`config.mk`:
```
export PLATFORM = asap7
export DESIGN_NAME = reg_mux_skew
export DESIGN_NICKNAME = d
export VERILOG_FILES = /design/src/rtl/reg_mux_skew.sv
export SDC_FILE = /design/constraint.sdc
export NUM_CORES = 1
export LEC_CHECK = 0
export BUFFER_PORTS_ARGS = -buffer_cell BUFx2_ASAP7_75t_R
export CAP_MARGIN = 20
export CORE_MARGIN = 1
export CORE_UTILIZATION = 55
export CORNER = BC
export DETAILED_ROUTE_END_ITERATION = 8
export PLACE_DENSITY_LB_ADDON = 0.25
export SYNTH_ARGS = -nofsm -noshare
export SYNTH_HDL_FRONTEND = slang
export SYNTH_SLANG_ARGS = --single-unit
```
`constraint.sdc`:
```
# times in ps, capacitances in fF
create_clock -name clk -period 314 [get_ports clk]
set_clock_uncertainty 10 [all_clocks]
set_input_delay 15.7 -clock clk [delete_from_list [all_inputs] [get_ports clk]]
set_output_delay 15.7 -clock clk [all_outputs]
set_load 2 [all_outputs]
```
`src/rtl/reg_mux_skew.sv`:
```
// Purpose : registered NUM_SRC-way operand selector with optional per-lane diagonal skew feeding a systolic array edge.
// Latency : aligned mode 1 cycle on every lane; skew mode 1+l cycles for lane l.
// Backpressure: none; accepts one beat per cycle; en=0 flushes all in-flight data.
//
// Ports:
//   clk, sys_rst (async, active-low)   clock and reset
//   en                                 synchronous enable, 0 flushes the block
//   sel / din / din_valid              source select, flattened sources, beat present
//   skew_en                            mode request, latched only when the block is idle
//   dout / dout_valid                  per-lane data (zero when not valid) and valids
//   busy                               pipeline holds undelivered data
//   sel_err                            pulse with lane 0 of a beat whose sel is out of range
module reg_mux_skew #(
    parameter int RSA_DW  = 16,
    parameter int NUM_SRC = 4,
    parameter int LANES   = 4,
    parameter int SEL_W   = $clog2(NUM_SRC)
) (
    input  logic                              clk,
    input  logic                              sys_rst,
    input  logic                              en,
    input  logic [SEL_W-1:0]                  sel,
    input  logic [NUM_SRC*LANES*RSA_DW-1:0]   din,
    input  logic                              din_valid,
    input  logic                              skew_en,
    output logic [LANES*RSA_DW-1:0]           dout,
    output logic [LANES-1:0]                  dout_valid,
    output logic                              busy,
    output logic                              sel_err
);

    // Delay lines form a triangle: lane l owns l registers, lane 0 none.
    // Register k of lane l lives at index l*(l-1)/2 + k.
    localparam int NTRI   = LANES * (LANES - 1) / 2;
    localparam int NTRI_A = (NTRI > 0) ? NTRI : 1;

    typedef enum logic [1:0] {
        IDLE  = 2'd0,
        RUN   = 2'd1,
        DRAIN = 2'd2
    } state_t;

    logic [RSA_DW-1:0] s0_dat_q  [LANES];
    logic [RSA_DW-1:0] s0_dat_d  [LANES];
    logic              s0_vld_q, s0_vld_d;
    logic              s0_err_q, s0_err_d;
    logic [RSA_DW-1:0] dly_dat_q [NTRI_A];
    logic [RSA_DW-1:0] dly_dat_d [NTRI_A];
    logic [NTRI_A-1:0] dly_vld_q, dly_vld_d;
    state_t            state_q, state_d;
    logic              mode_q, mode_d;   // 1 = skew, latched at IDLE->RUN

    // Datapath next-state: stage 0 capture and delay-line shift.
    always_comb begin
        s0_vld_d  = 1'b0;
        s0_err_d  = 1'b0;
        dly_vld_d = '0;
        for (int l = 0; l < LANES; l++) begin
            s0_dat_d[l] = '0;
        end
        for (int i = 0; i < NTRI_A; i++) begin
            dly_dat_d[i] = '0;
        end

        if (en) begin
            s0_vld_d = din_valid;
            if (din_valid) begin
                // An out-of-range select still forms a valid beat, but with zero data.
                s0_err_d = 1'b1;
                for (int s = 0; s < NUM_SRC; s++) begin
                    if (int'(sel) == s) begin
                        s0_err_d = 1'b0;
                        for (int l = 0; l < LANES; l++) begin
                            s0_dat_d[l] = din[(s*LANES+l)*RSA_DW +: RSA_DW];
                        end
                    end
                end
                if (s0_err_d) begin
                    for (int l = 0; l < LANES; l++) begin
                        s0_dat_d[l] = '0;
                    end
                end
            end

            // Delay lines only carry data in skew mode, so aligned bursts never
            // keep the FSM out of IDLE after stage 0 empties.
            for (int l = 1; l < LANES; l++) begin
                for (int k = 0; k < l; k++) begin
                    if (k == 0) begin
                        dly_vld_d[l*(l-1)/2] = s0_vld_q & mode_q;
                        dly_dat_d[l*(l-1)/2] = (s0_vld_q & mode_q) ? s0_dat_q[l] : '0;
                    end else begin
                        dly_vld_d[l*(l-1)/2+k] = dly_vld_q[l*(l-1)/2+k-1];
                        dly_dat_d[l*(l-1)/2+k] = dly_dat_q[l*(l-1)/2+k-1];
                    end
                end
            end
        end
    end

    // Control FSM and mode latch.
    always_comb begin
        state_d = state_q;
        mode_d  = mode_q;
        if (!en) begin
            state_d = IDLE;
            mode_d  = 1'b0;
        end else begin
            case (state_q)
                IDLE: begin
                    if (din_valid) begin
                        state_d = RUN;
                        mode_d  = skew_en;
                    end
                end
                RUN, DRAIN: begin
                    if (din_valid) begin
                        state_d = RUN;
                    end else if (|dly_vld_d) begin
                        state_d = DRAIN;
                    end else begin
                        state_d = IDLE;
                    end
                end
                default: begin
                    state_d = IDLE;
                end
            endcase
        end
    end

    always_ff @(posedge clk or negedge sys_rst) begin
        if (!sys_rst) begin
            s0_vld_q  <= 1'b0;
            s0_err_q  <= 1'b0;
            dly_vld_q <= '0;
            state_q   <= IDLE;
            mode_q    <= 1'b0;
            for (int l = 0; l < LANES; l++) begin
                s0_dat_q[l] <= '0;
            end
            for (int i = 0; i < NTRI_A; i++) begin
                dly_dat_q[i] <= '0;
            end
        end else begin
            s0_vld_q  <= s0_vld_d;
            s0_err_q  <= s0_err_d;
            dly_vld_q <= dly_vld_d;
            state_q   <= state_d;
            mode_q    <= mode_d;
            for (int l = 0; l < LANES; l++) begin
                s0_dat_q[l] <= s0_dat_d[l];
            end
            for (int i = 0; i < NTRI_A; i++) begin
                dly_dat_q[i] <= dly_dat_d[i];
            end
        end
    end

    // Output select: lane 0 always comes from stage 0; other lanes come from
    // stage 0 (aligned) or the tail of their delay line (skew). Idle lanes read 0.
    always_comb begin
        dout       = '0;
        dout_valid = '0;
        dout_valid[0]         = s0_vld_q;
        dout[0 +: RSA_DW]     = s0_vld_q ? s0_dat_q[0] : '0;
        for (int l = 1; l < LANES; l++) begin
            if (mode_q) begin
                dout_valid[l]              = dly_vld_q[l*(l-1)/2+l-1];
                dout[l*RSA_DW +: RSA_DW]   = dly_vld_q[l*(l-1)/2+l-1] ? dly_dat_q[l*(l-1)/2+l-1] : '0;
            end else begin
                dout_valid[l]              = s0_vld_q;
                dout[l*RSA_DW +: RSA_DW]   = s0_vld_q ? s0_dat_q[l] : '0;
            end
        end
    end

    assign busy    = (state_q != IDLE);
    assign sel_err = s0_err_q;

endmodule

```
* Word-level counts from Yosys, hierarchy flattened
Index checks and enable logic that the tools add are counted.
W data, S select, Z words.
** Operators by class
- Equality and inequality tests :: 8
- Mux-type cells :: 42
- Bitwise gates (word level) :: 1
- Reduce and logical (&&, ||, !) cells :: 6
** Operators with widths (number)
- $mux W64 :: 7
- $mux W16 :: 13
- $mux W96 :: 1
- $mux W1 :: 15
- $mux W2 :: 4
- $eq A2 B2 Y1 const B :: 3
- $mux W6 :: 1
- $reduce_or A6 Y1 :: 1
- $eq A2 B1 Y1 const B :: 2
- $logic_not A2 Y1 :: 2
- $ne A2 B1 Y1 const B :: 2
- $pmux W2 S2 :: 1
- $ne A3 B3 Y1 const B :: 1
- $reduce_and A2 Y1 :: 1
- $reduce_bool A2 Y1 :: 1
- $reduce_or A2 Y1 :: 1
- $and A1 B1 Y1 :: 1
** Storage, ports and cells
- Register bits :: 171
- Input bits :: 263
- Output and inout bits :: 70
- Logic and storage cells :: 72

* Depth between registers and ports, before layout
Gate-level depths: netlist (run 1).
- Depth in word-level cells :: 10
- Depth in mapped cells :: 5
- Mapped depth without buffers :: 4

* Worst setup path before layout (run 1)
No wires, ideal clock.
- Path type :: register -> output
- From :: register mode_q
- To :: output port dout_valid[1]
- Data arrival time :: 147.7 ps
- Data required time :: 288.3 ps
- Setup slack :: 140.6 ps
- Stages on the path, launching flop included :: 5
- Buffers on the path :: 2
- Path through :: DFFASRHQNx1 -> OR2x2 -> BUFx3 -> BUFx2 -> NAND2x1
** Between the ends
- Word-level cells in the longest chain between the ends :: 1
** RTL lines
- from (decl) :: line 51 : logic mode_q, mode_d;
- from (signal assigned) :: line 150 : mode_q <= mode_d;
- $mux W1 :: line 168 : if (mode_q) begin
- to (decl) :: line 27 : output logic [LANES-1:0] dout_valid,
Every way passes these cells.

* Worst setup path after layout (run 1)
- From :: register s0_vld_q
- To :: output port dout[27]
** Between the ends
- Word-level cells in the longest chain between the ends :: 2
** RTL lines
- from (decl) :: line 45 : logic s0_vld_q, s0_vld_d;
- from (signal assigned) :: line 146 : s0_vld_q <= s0_vld_d;
- $mux W16 :: line 173 : dout[l*RSA_DW +: RSA_DW] = s0_vld_q ? s0_dat_q[l] : '0;
- $mux W16 :: line 168
- to (decl) :: line 26 : output logic [LANES*RSA_DW-1:0] dout,
Every way passes these cells.

==> results.txt, run 1 <==
Status - finished, final reports clean
Power Dens Cells - 8842 nW/µm²
ANT cells - 0
Max Buffers Root-to-Sink - 2
Root Driver - BUFx4
Die H - 16.71 µm
Vias in the first global route - 10,250
Final ANT Viol Nets - 0
Worst-path fanout max - 17
Synth warn - 1
Htree depth - 4
Worst EP arrival - 272 ps
Nets - 1,873
Post-Syn Instances - 749
# DRC - 0
Fin crit period - 297.3 ps
WP data required - 288 ps
Area Overhead vs Synth - 54.60%
CTS buffer count - 17
Synth Cell Area - 119.1 µm²
Leakage - 87.73 nW
Unrepaired setup endpoints after global routing - false
First-pass GRT wire length - 5.171 mm
Initial DRT Pass Iterations - 4
Sequential fraction of the synthesis area - 53.17%
Power, Total - 1.628 mW
GPL Wtd Cong - 0.5923
Max_cap viols - 0
Hold crit path type - primary input to flip-flop
Congestion Overflow GR - 0
Netlist cell types - 20
Post-route clock period utilization - 94.69%
Total Wirelength - 3.901 mm
Core area - 213.4 µm²
Setup crit start kind - flip-flop
CTS tree - built
CP Class - flip-flop to primary output
Worst slew pin tran - 191.4 ps
M3 Track Usage GR - 28.81%
Total die area - 279.3 µm²
Finish-stage setup viols - 0
HP Start - en
Port bufs - 331
Starting Density - 55.81%
Final Hold Viols - 0
Clock Latency Late Sink - 63 ps
Drt initial violations - 296
Row count - 54
Cell Chain, Critical Path - INVx1, NAND2x2, BUFx3, OAI22x1, BUFx2
Synth Area per Inst - 0.1590 µm²
FF+latch count, synth - 167
Critical path's slowest cell - DFFASRHQNx1
Worst slew margin - 40.20%
Layout cell share with drive strength beyond 1 - 60.81%
WL/cell - 2.254 µm
GR Layer Usage M2 - 29.10%
Max-slew violation count - 0
Global Route Usage Sum - 14.44%
Setup_tns - 0 ps
GRT busiest layer - M2
Worst path max stage delay - 66 ps
DR vias/cell - 6.776
Max IR drop VDD - 4.581 mV
Crit end category - primary output
Largest net degree at the start of global routing - 129
Crit path launch - s0_vld_q
Clock Pin Slew Worst Setup and Hold Paths - 13 ps
Ports - 333
CP Buf/Inv Count - 3
Clock sinks - 167
Reg2reg start - s0_vld_q
DP HPWL - 2.120 mm
Cell family with most CP delay - buffers and inverters
Die width - 16.71 µm
Achievable Freq - 3363 MHz
Via count - 11,730
GR Layer Usage M4 - 6.673%
layer usage:
metal | wire length, µm | share of wire [%] | vias to the layer above
M2 | 1075 | 28 | 6043
M3 | 1952 | 50 | 1268
M1 | - | - | 4157
M6 | 0 | 0 | 0
M4 | 589 | 15 | 261
M5 | 283 | 7.3 | 0
M7 | 0 | 0 | -
worst min-delay path, cell delays in order:
cell	delay (ps)
BUFx2	11
BUFx2	13
BUFx2	16
BUFx2	16
AND2x2	15
synth_stat cells (all sizes together):
| cell type | instances | area share [%] |
|---|---|---|
| AND2 | 67 | 4.9 |
| OR3 | 66 | 4.8 |
| BUF | 71 | 4.8 |
| OAI22 | 48 | 5.9 |
| NAND2 | 6 | 0.49 |
| TIELO | 1 | 0.037 |
| AO21 | 64 | 4.7 |
| DFFASRHQN | 167 | 53 |
| OA211 | 67 | 6.6 |
| NOR2 | 112 | 8.2 |
| AND3 | 1 | 0.073 |
| INV | 9 | 0.34 |
| OA21 | 66 | 5.7 |
| TIEHI | 1 | 0.037 |
| OR2 | 3 | 0.22 |
per-stage QoR:
stage	worst slack [ps]	instance area (µm²)	hold slack [ps]	std cells	utilization, %
global route	8.999	184.1	0.6522	1731	86.28
CTS	20.52	174.5	-10.80	1600	81.80
global placement	90.94	149.7	22.67	1298	70.15
finish	16.67	184.1	2.803	1731	86.28
floorplan	140.6	126.3	-11.20	915	-
detailed placement	88.58	149.7	22.99	1298	70.15
final timing paths:
| path | endpoint | slack, ps | cells past startpoint |
|---|---|---|---|
| hold reg to reg | dly_dat_q[5] | 20 | 1 |
| hold / removal | dly_vld_q[5] | 3 | 5 |
| max in group asynchronous | s0_dat_q[23] | 210 | 6 |
| min in group asynchronous | dly_dat_q[22] | 9 | 6 |
| setup reg to reg | dly_dat_q[35] | 99 | 3 |
| setup / recovery | dout[27] | 17 | 5 |
power breakdown:
group,switching [mW],internal [mW]
sequential,0.0190,0.490
clock,0.330,0.366
combinational,0.183,0.240
cells in the final DEF (no fill, tap or decap), drive strengths merged, types with 20 or more instances in the layout:
master and instances:
AND2 67, INV 20, BUF 767, NOR2 112
OAI22 48, DFFASRHQN 167, OA211 67, OA21 66
AO21 64, OR3 66, TIEHI 167
flip-flops by register name, indices dropped and copies added (netlist names):
name,cells
state_q,2
mode_q,1
dly_dat_q,96
s0_vld_q,1
s0_dat_q,64
dly_vld_q,3
cell type report:
type | count | area (µm²)
flip-flops and latches | 167 | 63.31
repair buffers | 747 | 55.10
multi-input cells | 500 | 49.59
fillers | 730 | 29.28
tie cells | 168 | 7.348
clock buffers | 20 | 3.849
well taps | 108 | 3.149
clock inverters | 12 | 1.327
inverters | 9 | 0.4228
repair_timing:
action | CTS | global route
endpoints found under the hold margin | 136 | 65
setup buffers | 0 | 0
endpoints found under the setup margin | 0 | 0
hold buffers | 270 | 131
resized for setup | 0 | 0
logic make-up after synthesis:
family	share of synthesized area [%]
AO/OA/AOI/OAI	22.80
buffers and inverters	5.179
flip-flops	53.17
other	0.07347
AND/OR/NAND/NOR	18.78
Note: power is estimated with default switching activity, not from simulation.
==> run 2, diff against run 1 <==
- MAX_ROUTING_LAYER: unset -> M5
==> run 2 against run 1 <==
Net effect: worst hold slack better by 0.69 ps; register-to-register slack is essentially flat; sequential power about the same; non-clock buffer count is 1 lower; critical endpoint is now dout[25]; largest power group unchanged.
==> results.txt, run 2 (same netlist as run 1, synthesis figures left out) <==
Port bufs - 331 (unchanged)
Ports - 333 (unchanged)
Worst-path fanout max - 17 (unchanged)
Sw power - 0.5312 mW (was 0.5322 mW)
Biggest register - dly_dat_q (unchanged)
Commonest non-fill, non-tap cells in the layout - 729 x BUFx2, 167 x DFFASRHQNx1, 167 x TIEHIx1 (was 732 x BUFx2, 167 x DFFASRHQNx1, 167 x TIEHIx1)
Fin crit period - 298.3 ps (was 297.3 ps)
Final Hold Viols - 0 (unchanged)
Clock share of power - 44.4% (was 42.8%)
Setup ws final - 15.69 ps (was 16.67 ps)
Largest net degree at the start of global routing - 129 (unchanged)
Vias in the first global route - 10,370 (was 10,250)
# DRC - 0 (unchanged)
Post-route clock period utilization - 95.00% (was 94.69%)
Fin area - 184.6 µm² (was 184.1 µm²)
Setup WS pre-CTS - 88.58 ps (about the same)
Setup_tns - 0 ps (unchanged)
CTS tree - built (unchanged)
CTS resizes - 0 (unchanged)
Clock Latency Late Sink - 63 ps (about the same)
GPL Wtd Cong - 0.6559 (was 0.5923)
WHS - 3.494 ps (was 2.803 ps)
Hold crit path type - primary input to flip-flop (unchanged)
Worst slew pin tran - 197.4 ps (was 191.4 ps)
Crit end category - primary output (unchanged)
Nets - 1,872 (was 1,873)
Initial DRT Pass Iterations - 4 (unchanged)
Congestion Overflow GR - 0 (unchanged)
Core area - 213.4 µm² (unchanged)
Max IR drop VDD - 4.736 mV (was 4.581 mV)
Leakage - 88.11 nW (was 87.73 nW)
Comb pwr share - 25.2% (was 26.0%)
Placed cell area - 149.7 µm² (about the same)
CP Class - flip-flop to primary output (unchanged)
Clock sinks - 167 (unchanged)
Die width - 16.71 µm (unchanged)
Area Overhead vs Synth - 55.03% (was 54.60%)
CTS buffer count - 17 (unchanged)
First-pass GRT wire length - 5.059 mm (was 5.171 mm)
Clock Pin Slew Worst Setup and Hold Paths - 15 ps (was 13 ps)
Top Registers - dly_dat_q x96, s0_dat_q x64, dly_vld_q x3 (unchanged)
Via count - 11,810 (was 11,730)
Total Wirelength - 3.895 mm (was 3.901 mm)
Worst slew margin - 38.30% (was 40.20%)
Max-slew violation count - 0 (unchanged)
Htree depth - 4 (unchanged)
Setup crit start kind - flip-flop (unchanged)
Final ANT Viol Nets - 0 (unchanged)
WP data required - 288 ps (about the same)
Global Route Usage Sum - 18.35% (was 14.44%)
Row count - 54 (unchanged)
Starting Density - 55.81% (unchanged)
Die H - 16.71 µm (unchanged)
Power Dens Cells - 9078 nW/µm² (was 8842 nW/µm²)
Total die area - 279.3 µm² (unchanged)
Commonest non-fill, non-tap cell in the layout - BUFx2 (unchanged)
Status - finished, final reports clean (unchanged)
Pint - 1.144 mW (was 1.095 mW)
Critical path's slowest cell - DFFASRHQNx1 (unchanged)
Max_cap viols - 0 (unchanged)
Power, Total - 1.676 mW (was 1.628 mW)
Worst path max stage delay - 67 ps (was 66 ps)
DP HPWL - 2.135 mm (was 2.120 mm)
WL/cell - 2.251 µm (was 2.254 µm)
Unrepaired setup endpoints after global routing - false (unchanged)
Max Buffers Root-to-Sink - 2 (unchanged)
Sequential Power Share - 30.4% (was 31.3%)
ANT cells - 0 (unchanged)
Cell Chain, Critical Path - INVx1, NAND2x2, BUFx3, OAI22x1, BUFx2 (unchanged)
DR vias/cell - 6.829 (was 6.776)
Sw frac - 31.70% (was 32.69%)
Finish-stage setup viols - 0 (unchanged)
Drt initial violations - 273 (was 296)
Root Driver - BUFx4 (unchanged)
Worst EP arrival - 273 ps (was 272 ps)
Max FFs per register - 96 (unchanged)
Achievable Freq - 3352 MHz (was 3363 MHz)
Layout cell share with drive strength beyond 1 - 60.79% (was 60.81%)
==> run 2: cell types whose count changed in the layout (fill, tap and decap cells not counted), sizes merged <==
cell and delta:
BUF +1, CKINVDC +1, INV -3
==> run 2: worst max-delay path: cells and delay by family, from the launching register on <==
| kind | cells | cell delay, ps |
|---|---|---|
| buf+inv | 3 | 81 |
| compound gates | 1 | 15 |
| simple gates | 1 | 37 |
| flops | 1 | 67 |
==> run 2: area by class of cell <==
class,instances,area [µm²]
sequential,167,63.31
timing repair buffer,746,54.98
multi-input combinational,500,49.59
fill,759,28.77
tie,168,7.348
clock buffer,22,4.418
tap,108,3.149
clock inverter,10,1.385
inverter,9,0.4228
==> run 2: final timing paths <==
kind | startpoint | cells past startpoint | to | slack [ps]
hold / removal | din[71] | 5 | s0_dat_q[55] | 3
hold reg to reg | dly_dat_q[64] | 1 | dly_dat_q[48] | 19
min in group asynchronous | sys_rst | 6 | dly_dat_q[7] | 13
max in group asynchronous | sys_rst | 6 | s0_dat_q[1] | 204
setup / recovery | s0_vld_q | 5 | dout[25] | 16
setup reg to reg | s0_vld_q | 3 | dly_dat_q[42] | 101
==> run 2: what timing repair did <==
action	4_1_cts	5_1_grt
endpoints found under the hold margin	136	65
setup buffers	0	0
hold buffers	270	129
==> run 2: power groups by stage <==
stage          sequential (mW)  combinational (mW)  clock [mW]
2_1_floorplan            0.516               0.182           0
3_3_place_gp             0.520               0.285           0
3_5_place_dp             0.520               0.288           0
4_1_cts                  0.509               0.368       0.741
5_1_grt                  0.509               0.435       0.766
6_report                 0.509               0.422       0.744
==> run 2: layer usage <==
layer	part of all wire, %	routed length [µm]	vias to the layer above	track usage (%)
M4	14	558	244	5.919
M7	0	0	-	-
M3	51	1990	1239	28.11
M2	28	1106	6176	29.07
M1	-	-	4155	-
M6	0	0	0	-
M5	6.1	238	0	6.465
==> run 2: stage by stage <==
stage | std cells | utilization [%]
3_5_place_dp | 1299 | 70.17
6_report | 1730 | 86.52
4_1_cts | 1601 | 82.11
3_3_place_gp | 1299 | 70.17
5_1_grt | 1730 | 86.52
2_1_floorplan | 915 | -
==> run 3, diff against run 2 <==
- CELL_PAD_IN_SITES_DETAIL_PLACEMENT: unset -> 1
- CELL_PAD_IN_SITES_GLOBAL_PLACEMENT: unset -> 1
- CORE_UTILIZATION: 55 -> 44
==> run 3 against run 2 <==
Net effect: worst hold slack got worse by 0.70 ps; non-clock buffer count rose by 15; largest cell class unchanged; design area grew 0.96%; via count grew 3.8%; critical endpoint is now dout[31]; setup slack better by 11 ps; sequential power about the same.
==> results.txt, run 3 (same netlist as run 1, synthesis figures left out) <==
Starting Density - 44.78% (was 55.81%)
M4 wire length - 655 µm (was 558 µm)
DR vias/cell - 6.982 (was 6.829)
Top Registers - dly_dat_q x96, s0_dat_q x64, dly_vld_q x3 (unchanged)
Clock Latency Late Sink - 64 ps (was 63 ps)
Worst slew margin - 31.09% (was 38.30%)
Achievable Freq - 3478 MHz (was 3352 MHz)
Worst path max stage delay - 60 ps (was 67 ps)
Root Driver - BUFx4 (unchanged)
Largest net degree at the start of global routing - 67 (was 129)
Max IR drop VDD - 5.102 mV (was 4.736 mV)
Max FFs per register - 96 (unchanged)
Commonest non-fill, non-tap cells in the layout - 743 x BUFx2, 167 x DFFASRHQNx1, 167 x TIEHIx1 (was 729 x BUFx2, 167 x DFFASRHQNx1, 167 x TIEHIx1)
Total die area - 340.4 µm² (was 279.3 µm²)
Fin crit period - 287.5 ps (was 298.3 ps)
Final ANT Viol Nets - 0 (unchanged)
CTS tree - built (unchanged)
Power Dens Cells - 9028 nW/µm² (was 9078 nW/µm²)
Congestion Overflow GR - 0 (unchanged)
Global Route Usage Sum - 18.44% (was 18.35%)
Layout cell share with drive strength beyond 1 - 61.21% (was 60.79%)
CP Buf/Inv Count - 2 (was 3)
Crit end category - primary output (unchanged)
First-pass GRT wire length - 6.049 mm (was 5.059 mm)
Clock Pin Slew Worst Setup and Hold Paths - 16 ps (was 15 ps)
Row count - 60 (was 54)
Highest Signal Layer - M5 (unchanged)
Wl on M2 - 1.476 mm (was 1.106 mm)
WP data required - 288 ps (about the same)
Die width - 18.45 µm (was 16.71 µm)
Unrepaired setup endpoints after global routing - false (unchanged)
Cell Chain, Critical Path - NAND2x2, BUFx6f, OAI22x1, BUFx2 (was INVx1, NAND2x2, BUFx3, OAI22x1, BUFx2)
ANT cells - 0 (unchanged)
Cell family with most CP delay - flip-flops (was buffers and inverters)
Ports - 333 (unchanged)
Drt initial violations - 260 (was 273)
Worst-path fanout max - 20 (was 17)
Max-slew violation count - 0 (unchanged)
GPL Wtd Cong - 0.6253 (was 0.6559)
Finish-stage setup viols - 0 (unchanged)
Clock sinks - 167 (unchanged)
Total Wirelength - 4.948 mm (was 3.895 mm)
M3 wire length - 2.493 mm (was 1.990 mm)
Hold crit path type - primary input to flip-flop (unchanged)
Htree depth - 4 (unchanged)
# DRC - 0 (unchanged)
Die H - 18.45 µm (was 16.71 µm)
DP HPWL - 2.312 mm (was 2.135 mm)
Worst EP arrival - 262 ps (was 273 ps)
CTS buffer count - 17 (unchanged)
Vias in the first global route - 10,840 (was 10,370)
Max_cap viols - 0 (unchanged)
Port bufs - 331 (unchanged)
Worst slew pin tran - 220.5 ps (was 197.4 ps)
Leakage - 88.81 nW (was 88.11 nW)
WL/cell - 2.816 µm (was 2.251 µm)
CP Class - flip-flop to primary output (unchanged)
Initial DRT Pass Iterations - 4 (unchanged)
Setup_tns - 0 ps (unchanged)
Status - finished, final reports clean (unchanged)
Area Overhead vs Synth - 56.52% (was 55.03%)
Critical path's slowest cell - DFFASRHQNx1 (unchanged)
Biggest register - dly_dat_q (unchanged)
Commonest non-fill, non-tap cell in the layout - BUFx2 (unchanged)
Power, Total - 1.683 mW (was 1.676 mW)
Nets - 1,887 (was 1,872)
Post-route clock period utilization - 91.56% (was 95.00%)
WHS - 2.795 ps (was 3.494 ps)
Max Buffers Root-to-Sink - 2 (unchanged)
Via count - 12,270 (was 11,810)
Final Hold Viols - 0 (unchanged)
Core area - 265.9 µm² (was 213.4 µm²)
Setup crit start kind - flip-flop (unchanged)
-- run 3: final timing paths --
path / start / to / slack (ps) / cells after the start
max: mode_q / dout[31] / 27 / 4
min reg2reg: dly_dat_q[29] / dly_dat_q[13] / 20 / 1
max reg2reg: s0_vld_q / dly_dat_q[88] / 109 / 4
min in group asynchronous: sys_rst / dly_dat_q[47] / 12 / 6
min: din[75] / s0_dat_q[59] / 3 / 5
max in group asynchronous: sys_rst / dly_dat_q[20] / 198 / 6
-- run 3: area by class of cell --
cell class,count,area [µm²]
clock buffers,20,3.907
clock inverters,12,2.129
fillers,2223,79.56
inverters,9,0.4374
multi-input cells,500,49.59
flip-flops and latches,167,63.31
well taps,120,3.499
tie cells,168,7.348
repair buffers,761,56.16
-- run 3: report_power, final --
group,internal [mW],switching (mW)
Clock,0.379,0.357
Combinational,0.243,0.196
Sequential,0.489,0.0191
-- run 3: worst reg2reg max path: cells and delay by family, from the launching register on --
family                 cells  stage delay, ps
flip-flops                 1              44
buffers and inverters      2              70
AND/OR/NAND/NOR            2              65
-- run 3: routing by layer --
layer  track usage [%]  vias up
M6                   -        0
M5               5.454        0
M1                   -     4185
M4               6.296      244
M2               28.52     6629
M7                   -        -
M3               29.29     1209
-- run 3: what timing repair did --
action | CTS | global route
hold endpoints to repair | 124 | 65
setup buffers | 0 | 0
hold buffers | 271 | 141
resized for setup | 0 | 0
-- run 3: per-stage QoR --
stage	setup WS, ps	utilization (%)	area [µm²]	instances
6_report	26.51	70.08	186.4	1757
5_1_grt	17.89	70.08	186.4	1757
4_1_cts	32.29	66.22	176.1	1616
3_5_place_dp	93.94	56.52	150.3	1313
3_3_place_gp	93.58	56.52	150.3	1313
2_1_floorplan	140.6	-	126.3	915
